[src/rtl/axi_sram_slave.sv]
// AXI-style burst responder on a single-port 64-bit SRAM: one burst at a time,
// writes go straight to SRAM, reads flow through a 2-entry skid buffer.
module axi_sram_slave #(
  parameter int ID_W    = 6,
  parameter int DATA_W  = 64,
  parameter int SRAM_AW = 10
) (
  input  logic                  gclk,
  input  logic                  gresetn,
  input  logic [ID_W-1:0]       aid,
  input  logic [31:0]           axi_addr,
  input  logic                  avalid,
  input  logic                  awrite,
  input  logic [3:0]            alen,
  input  logic [1:0]            asize,
  input  logic [1:0]            aburst,
  output logic                  aready,
  input  logic [ID_W-1:0]       wid,
  input  logic [DATA_W-1:0]     wdata,
  input  logic [DATA_W/8-1:0]   wstrb,
  input  logic                  wlast,
  input  logic                  wvalid,
  output logic                  wready,
  output logic [ID_W-1:0]       rid,
  output logic [DATA_W-1:0]     rdata,
  output logic                  rlast,
  output logic                  rvalid,
  input  logic                  rready,
  output logic                  sram_cen,
  output logic [DATA_W/8-1:0]   sram_wen,
  output logic [SRAM_AW-1:0]    sram_addr,
  output logic [DATA_W-1:0]     sram_datain,
  input  logic [DATA_W-1:0]     sram_dataout
);

  typedef enum logic [1:0] {IDLE, WR, RD} state_e;

  state_e              state_q, state_d;
  logic [ID_W-1:0]     id_q, id_d;
  logic [SRAM_AW-1:0]  addr_q, addr_d;
  logic [3:0]          len_q, len_d;
  logic [1:0]          burst_q, burst_d;
  logic [4:0]          cnt_q, cnt_d;
  logic                infl_q, infl_d;
  logic                infl_last_q, infl_last_d;
  logic [1:0]          occ_q, occ_d;
  logic [DATA_W-1:0]   b0_data_q, b0_data_d, b1_data_q, b1_data_d;
  logic                b0_last_q, b0_last_d, b1_last_q, b1_last_d;

  logic                wr_fire, rd_issue, pop, room, last_beat;
  logic [SRAM_AW-1:0]  addr_nxt;

  // Transfer size, write ID, wlast and address bits outside the SRAM word are don't-cares.
  logic unused_inputs;
  assign unused_inputs = ^{asize, wid, wlast, axi_addr[31:SRAM_AW+3], axi_addr[2:0]};

  function automatic logic [SRAM_AW-1:0] next_addr(input logic [SRAM_AW-1:0] a,
                                                   input logic [3:0] len,
                                                   input logic [1:0] burst);
    logic [SRAM_AW-1:0] mask;
    logic [SRAM_AW-1:0] inc;
    mask = {{(SRAM_AW-4){1'b0}}, len};
    inc  = a + SRAM_AW'(1);
    if (burst == 2'b00) begin
      return a;
    end else if (burst == 2'b10 && (len inside {4'd1, 4'd3, 4'd7, 4'd15})) begin
      return (a & ~mask) | (inc & mask);
    end
    return inc;
  endfunction

  always_comb begin
    aready    = gresetn && (state_q == IDLE);
    wready    = gresetn && (state_q == WR);
    wr_fire   = wready && wvalid;
    rvalid    = (occ_q != 2'd0);
    pop       = rvalid && rready;
    last_beat = (cnt_q[3:0] == len_q);
    addr_nxt  = next_addr(addr_q, len_q, burst_q);
    // Count the slot freed by a same-cycle pop so a streaming read never bubbles.
    case (occ_q)
      2'd0:    room = 1'b1;
      2'd1:    room = pop || !infl_q;
      default: room = pop && !infl_q;
    endcase
    rd_issue    = gresetn && (state_q == RD) && (cnt_q <= {1'b0, len_q}) && room;
    sram_cen    = !(wr_fire || rd_issue);
    sram_wen    = wr_fire ? ~wstrb : '1;
    sram_datain = wr_fire ? wdata : '0;
    sram_addr   = addr_q;
    rid         = id_q;
    rdata       = b0_data_q;
    rlast       = b0_last_q;
  end

  always_comb begin
    state_d     = state_q;
    id_d        = id_q;
    addr_d      = addr_q;
    len_d       = len_q;
    burst_d     = burst_q;
    cnt_d       = cnt_q;
    infl_d      = rd_issue;
    infl_last_d = last_beat;
    occ_d       = occ_q;
    b0_data_d   = b0_data_q;
    b0_last_d   = b0_last_q;
    b1_data_d   = b1_data_q;
    b1_last_d   = b1_last_q;

    case (state_q)
      IDLE: begin
        if (avalid && aready) begin
          id_d    = aid;
          addr_d  = axi_addr[SRAM_AW+2:3];
          len_d   = alen;
          burst_d = aburst;
          cnt_d   = 5'd0;
          state_d = awrite ? WR : RD;
        end
      end
      WR: begin
        if (wr_fire) begin
          addr_d = addr_nxt;
          cnt_d  = cnt_q + 5'd1;
          if (last_beat) state_d = IDLE;
        end
      end
      RD: begin
        if (rd_issue) begin
          addr_d = addr_nxt;
          cnt_d  = cnt_q + 5'd1;
        end
        if (pop && b0_last_q) state_d = IDLE;
      end
      default: state_d = IDLE;
    endcase

    // Entry 0 is always the head; SRAM data lands behind whatever survives the pop.
    if (infl_q) begin
      if (pop) begin
        if (occ_q == 2'd1) begin
          b0_data_d = sram_dataout;
          b0_last_d = infl_last_q;
        end else begin
          b0_data_d = b1_data_q;
          b0_last_d = b1_last_q;
          b1_data_d = sram_dataout;
          b1_last_d = infl_last_q;
        end
      end else if (occ_q == 2'd0) begin
        b0_data_d = sram_dataout;
        b0_last_d = infl_last_q;
        occ_d     = occ_q + 2'd1;
      end else begin
        b1_data_d = sram_dataout;
        b1_last_d = infl_last_q;
        occ_d     = occ_q + 2'd1;
      end
    end else if (pop) begin
      b0_data_d = b1_data_q;
      b0_last_d = b1_last_q;
      occ_d     = occ_q - 2'd1;
    end
  end

  always_ff @(posedge gclk) begin
    if (!gresetn) begin
      state_q     <= IDLE;
      id_q        <= '0;
      addr_q      <= '0;
      len_q       <= '0;
      burst_q     <= '0;
      cnt_q       <= '0;
      infl_q      <= 1'b0;
      infl_last_q <= 1'b0;
      occ_q       <= '0;
      b0_data_q   <= '0;
      b0_last_q   <= 1'b0;
      b1_data_q   <= '0;
      b1_last_q   <= 1'b0;
    end else begin
      state_q     <= state_d;
      id_q        <= id_d;
      addr_q      <= addr_d;
      len_q       <= len_d;
      burst_q     <= burst_d;
      cnt_q       <= cnt_d;
      infl_q      <= infl_d;
      infl_last_q <= infl_last_d;
      occ_q       <= occ_d;
      b0_data_q   <= b0_data_d;
      b0_last_q   <= b0_last_d;
      b1_data_q   <= b1_data_d;
      b1_last_q   <= b1_last_d;
    end
  end

endmodule

[config.mk]
export PLATFORM = ihp-sg13g2
export DESIGN_NAME = axi_sram_slave
export DESIGN_NICKNAME = d
export VERILOG_FILES = /design/src/rtl/axi_sram_slave.sv
export SDC_FILE = /design/constraint.sdc
export NUM_CORES = 1
export LEC_CHECK = 0
export ABC_AREA = 1
export BUFFER_PORTS_ARGS = -buffer_cell sg13g2_buf_2
export CORE_MARGIN = 20
export CORE_UTILIZATION = 39
export DETAILED_ROUTE_END_ITERATION = 8
export PLACE_DENSITY_LB_ADDON = 0.08
export SETUP_SLACK_MARGIN = 0.1
export SLEW_MARGIN = 10
export SYNTH_ARGS = -nofsm -noshare
export SYNTH_HDL_FRONTEND = slang
export SYNTH_SLANG_ARGS = --single-unit
[constraint.sdc]
create_clock -name gclk -period 1.35 [get_ports gclk]
set_clock_uncertainty 0.2 [all_clocks]
set_input_delay 0.3375 -clock gclk [delete_from_list [all_inputs] [get_ports gclk]]
set_output_delay 0.3375 -clock gclk [all_outputs]
set_load 0.005 [all_outputs]
Word level (Yosys, flattened, before mapping)
Index checks and enable logic that the tools add are counted.
- add/sub/neg operators: 4
- order comparisons: 1
- equal/unequal tests: 17
- mux-type cells: 41
- bitwise gates (word level): 5
- reductions and logical operators: 29
- operator list (kind ; count):
    $mux W64 ; 9
    $mux W10 ; 6
    $pmux W10 S3 ; 1
    $mux W2 ; 8
    $mux W5 ; 3
    $pmux W5 S3 ; 1
    $ne A2 B2 Y1 const B ; 6
    $logic_and A1 B1 Y1 ; 11
    $add A10 B1 Y10 const B ; 1
    $and A10 B10 Y10 ; 1
    $and A10 B4 Y10 ; 1
    $mux W1 ; 10
    $not A4 Y10 ; 1
    $or A10 B10 Y10 ; 1
    $mux W8 ; 1
    $not A8 Y8 ; 1
    $reduce_and A4 Y1 ; 2
    $logic_not A2 Y1 ; 3
    $pmux W2 S3 ; 1
    $reduce_and A2 Y1 ; 3
    $reduce_bool A2 Y1 ; 3
    $add A5 B1 Y5 const B ; 1
    $le A5 B4 Y1 ; 1
    $eq A2 B1 Y1 const B ; 2
    other kinds (15) ; 19
- register bits: 163
- output and inout bits: 157

Logic depth before layout (Yosys ltp)
- depth after elaboration: 8
- gate-level depth with buffers: 14
- mapped depth without buffers: 12

Worst setup path after synthesis
OpenSTA, ideal clock, no wires.
- path kind: input -> output
- from: input gresetn
- to: output sram_datain[10]
- arrival time: 0.864 ns
- slack: -0.051 ns
- cell stages on the path: 6
- buffers on the path: 2
- path through: nand2_1 > inv_1 > nand2_2 > buf_1 > buf_1 > nor2b_1
- cells in the longest elaborated chain, start to end: 3
- ends and longest elaborated chain (element ; RTL line ; source):
    start: declaration ; 9 ; input logic gresetn,
    $logic_and A1 B1 Y1 ; 74 ; wready = gresetn && (state_q == WR);
    named net wready ; 23 ; output logic wready,
    $logic_and A1 B1 Y1 ; 75 ; wr_fire = wready && wvalid;
    $mux W64 ; 89 ; sram_datain = wr_fire ? wdata : '0;
    end: declaration ; 32 ; output logic [DATA_W-1:0] sram_datain,
The timed path passes the listed nets, and every way through them passes these cells.

Worst setup path in the final report
- from: register state_q[0]
- to: output sram_datain[31]
- cells in the longest elaborated chain, start to end: 4
- ends and longest elaborated chain (element ; RTL line ; source):
    start: declaration ; 38 ; state_e state_q, state_d;
    start signal: assignment ; 183 ; state_q <= state_d;
    $eq A2 B1 Y1 ; 74 ;
    $logic_and A1 B1 Y1 ; 74 ;
    $logic_and A1 B1 Y1 ; 75 ;
    $mux W64 ; 89 ;
Every way passes these cells.

==> flow_results.xml <==
<?xml version="1.0" encoding="UTF-8"?>
<metrics>
  <group name="layout">
    <metric name="n_fill_cell" unit="">1786</metric>
    <metric name="num_antenna_cells" unit="">0</metric>
    <metric name="area_delta_synth_final" unit="%">73.0</metric>
    <metric name="layout_commonest_cell" unit="">buf_2</metric>
    <metric name="most-common-layout-cells" unit="">347 x buf_2, 225 x o21ai_1, 163 x tiehi, 139 x dfrbpq_1, 137 x a21oi_1</metric>
    <metric name="layout-drive-gt1-share" unit="%">36.9</metric>
    <metric name="final_cell_count_no_fill" unit="">1772</metric>
    <metric name="num-nets-final" unit="">1966</metric>
  </group>
  <group name="place">
    <metric name="gp_congestion" unit="">0.661</metric>
    <metric name="place_ws" unit="ns">-0.271</metric>
    <metric name="hpwl" unit="um">30400</metric>
    <metric name="port_buffers" unit="">320</metric>
    <metric name="dp.cells" unit="">1597</metric>
  </group>
  <group name="min_path">
    <metric name="hold_path_startpoint" unit="">awrite</metric>
    <metric name="min_delay_worst_type" unit="">in -&gt; reg</metric>
  </group>
  <group name="logic_synthesis">
    <metric name="synth_seq_area_share" unit="%">53.2</metric>
    <metric name="ys_seq_elements" unit="">163</metric>
    <metric name="yosys-top-cells-area" unit="">dfrbpq_1 53%, o21ai_1 14%, a21oi_1 9.1%</metric>
    <metric name="cell_type_with_the_largest_total_area_after_synthesis" unit="">dfrbpq_1</metric>
    <metric name="yosys_warnings" unit="">1</metric>
    <metric name="syn-cell-area" unit="sq um">15000</metric>
    <metric name="post_syn_instances" unit="">1002</metric>
    <metric name="synthesis.area_per_instance" unit="sq um">15.0</metric>
    <metric name="synth_cell_type_count" unit="">30</metric>
    <metric name="netlist.area_leader.share" unit="%">53.2</metric>
  </group>
  <group name="worst_setup_path">
    <metric name="crit_start" unit="">state_q[0]$_SDFFE_PN0P_</metric>
    <metric name="timing.critical_path.arrival" unit="ns">1.20</metric>
    <metric name="cp_launch_type" unit="">flip-flop</metric>
    <metric name="setup.worst_path.class" unit="">reg -&gt; out</metric>
    <metric name="worst_setup_path_end_kind" unit="">primary output</metric>
    <metric name="critPathRequiredTime" unit="ns">0.81</metric>
    <metric name="r2r-start" unit="">state_q[0]$_SDFFE_PN0P_</metric>
    <metric name="critPathMaxFanout" unit="">8</metric>
    <metric name="ff2ff_setup_slack" unit="ns">-0.23</metric>
  </group>
  <group name="timing">
    <metric name="setup_slack" unit="ns">-0.390</metric>
    <metric name="holdWs" unit="ns">0.0311</metric>
    <metric name="drv_fanout" unit="">1</metric>
    <metric name="hold_fails_final_rpt" unit="">0</metric>
    <metric name="timing.fmax" unit="MHz">575</metric>
    <metric name="timing_max_transition_violations_final" unit="">0</metric>
    <metric name="worst-slew-pin-transition" unit="ns">0.265</metric>
    <metric name="setup_viol_count_final" unit="">102</metric>
    <metric name="crit_share_post_route" unit="%">129</metric>
    <metric name="fin_tns_setup" unit="ns">-30.43</metric>
    <metric name="grt_setup_unrepaired" unit="">yes</metric>
    <metric name="period_minus_slack" unit="ns">1.74</metric>
    <metric name="slew_headroom" unit="%">89.4</metric>
  </group>
  <group name="clock_network">
    <metric name="worst_path_clk_slew" unit="ns">0.02</metric>
    <metric name="cts_buffer_depth" unit="">3</metric>
    <metric name="clk_root_buffer_cell" unit="">buf_8</metric>
    <metric name="worst_skew_pair.late_latency" unit="ns">0.37</metric>
    <metric name="clock_sinks" unit="">163</metric>
    <metric name="cts_tree" unit="">done</metric>
    <metric name="cts_max_level" unit="">5</metric>
    <metric name="cts_inserted_buffers" unit="">49</metric>
  </group>
  <group name="route">
    <metric name="initialDrtViolationCount" unit="">376</metric>
    <metric name="vias" unit="">8838</metric>
    <metric name="detail_route.drc_violations" unit="">0</metric>
    <metric name="detail-route-antenna-nets" unit="">0</metric>
    <metric name="avgRoutedWirePerCell" unit="um">23.1</metric>
    <metric name="drt-total-wl" unit="um">40900</metric>
    <metric name="drtPass1Iterations" unit="">4</metric>
    <metric name="drt-vias-per-instance" unit="">4.99</metric>
  </group>
  <group name="grt">
    <metric name="grt_start_max_net_pins" unit="">17</metric>
    <metric name="globalRoute.totalOverflow" unit="">0</metric>
    <metric name="grt_use_total" unit="%">9.28</metric>
    <metric name="antenna_violations_before_repair" unit="">0</metric>
    <metric name="first_global_vias" unit="">9013</metric>
    <metric name="grt_first_pass_wirelength" unit="um">59800</metric>
  </group>
  <group name="die">
    <metric name="chipHeight" unit="um">236</metric>
    <metric name="tapCellCount" unit="">0</metric>
    <metric name="io-pin-count" unit="">352</metric>
    <metric name="die_area" unit="sq um">55700</metric>
    <metric name="rows" unit="">51</metric>
    <metric name="placeableCoreArea" unit="sq um">37800</metric>
    <metric name="initial_core_utilization" unit="%">39.7</metric>
    <metric name="dieWidth" unit="um">236</metric>
  </group>
  <group name="pwr">
    <metric name="power.static_leakage" unit="nW">996</metric>
    <metric name="cellPowerDensity" unit="nW/um^2">727</metric>
    <metric name="p_total" unit="mW">18.9</metric>
    <metric name="power.ir.vdd_worst" unit="V">0.0288</metric>
  </group>
  <group name="status">
    <metric name="run_status" unit="">finished with violations</metric>
    <metric name="failed_checks" unit="">max-fanout violations, negative setup slack</metric>
  </group>
  <group name="run">
    <metric name="max_cap_violations" unit="">0</metric>
  </group>
</metrics>
## worst max-delay path: stages (launching register included)
cell and delay (ns):
dfrbpq_2 0.19, inv_4 0.03, nor2_2 0.07, nand2_2 0.06
inv_2 0.04, nand2_2 0.09, buf_8 0.13, buf_8 0.09
nor2b_2 0.05, buf_2 0.09
## Yosys cell counts, drive strengths merged
| cell type | n |
|---|---|
| xor2 | 2 |
| inv | 111 |
| nor3 | 12 |
| a22oi | 5 |
| nor4 | 1 |
| or3 | 1 |
| nor2 | 44 |
| a21o | 2 |
| and2 | 2 |
| o21ai | 225 |
| nand2b | 4 |
| xnor2 | 4 |
| buf | 76 |
| nand3 | 19 |
| nand2 | 112 |
| tiehi | 1 |
| a21oi | 151 |
| nor2b | 67 |
| dfrbpq | 163 |
## power by group
part	switching, mW	internal, mW
clock network	1.64	3.52
logic	2.36	3.20
registers	0.342	7.81
## stage by stage
step           utilization (%)  cell area, sq um
2_1_floorplan                -             16900
3_3_place_gp              54.7             20600
3_5_place_dp              54.7             20600
4_1_cts                   64.9             24500
5_1_grt                   68.7             26000
6_report                  68.7             26000
## timing repair
| item | 4_1_cts | 5_1_grt |
|---|---|---|
| setup endpoints to repair | 225 | 247 |
| endpoints found under the hold margin | 101 | 7 |
| gates resized for setup | 119 | 124 |
| hold buffers | 71 | 6 |
| pin swaps | 28 | 44 |
| setup buffers | 22 | 24 |
## cell type report
| class | instances | area, sq um | area share [%] |
|---|---|---|---|
| clock buffer | 49 | 1500 | 5.80 |
| multi-input combinational | 651 | 6160 | 23.7 |
| timing repair buffer | 632 | 8410 | 32.4 |
| inverter | 111 | 653 | 2.52 |
| clock inverter | 3 | 16.3 | 0.0629 |
| tie | 163 | 1180 | 4.56 |
| sequential | 163 | 8030 | 30.9 |
## layer usage
metal	vias up	global-route usage, %	routed length, um
Metal3	143	15.4	18700
Metal2	3865	22.2	21500
Metal5	-	0	0
Metal1	4830	-	-
Metal4	0	0.150	754
## registers in the layout, indices dropped and copies added (netlist names)
signal	cells
b1_last_q	1
infl_last_q	1
state_q	2
b1_data_q	64
rlast	1
infl_q	1
sram_addr	10
rdata	64
burst_q	2
cnt_q	5
rid	6
occ_q	2
len_q	4
## logic make-up (layout without fill, tap and decap cells)
family | Yosys count | count (layout) | synth area share, %
AOI/OAI and AO/OA | 383 | 383 | 23.3
xor gates and xnor gates | 6 | 6 | 0.581
buffers and inverters | 187 | 795 | 8.43
DFF | 163 | 163 | 53.2
other | 1 | 163 | 0.0484
and+or+nand+nor | 262 | 262 | 14.4
## worst paths after layout
kind                            cells after the start                         end
worst min register to register                      2  b1_data_q[19]$_SDFFE_PN0P_
worst max-delay path                                9             sram_datain[31]
worst min-delay path                                3     state_q[1]$_SDFFE_PN0P_
worst max register to register                     16     state_q[0]$_SDFFE_PN0P_
No activity file was read; power rests on OpenSTA's default activity.
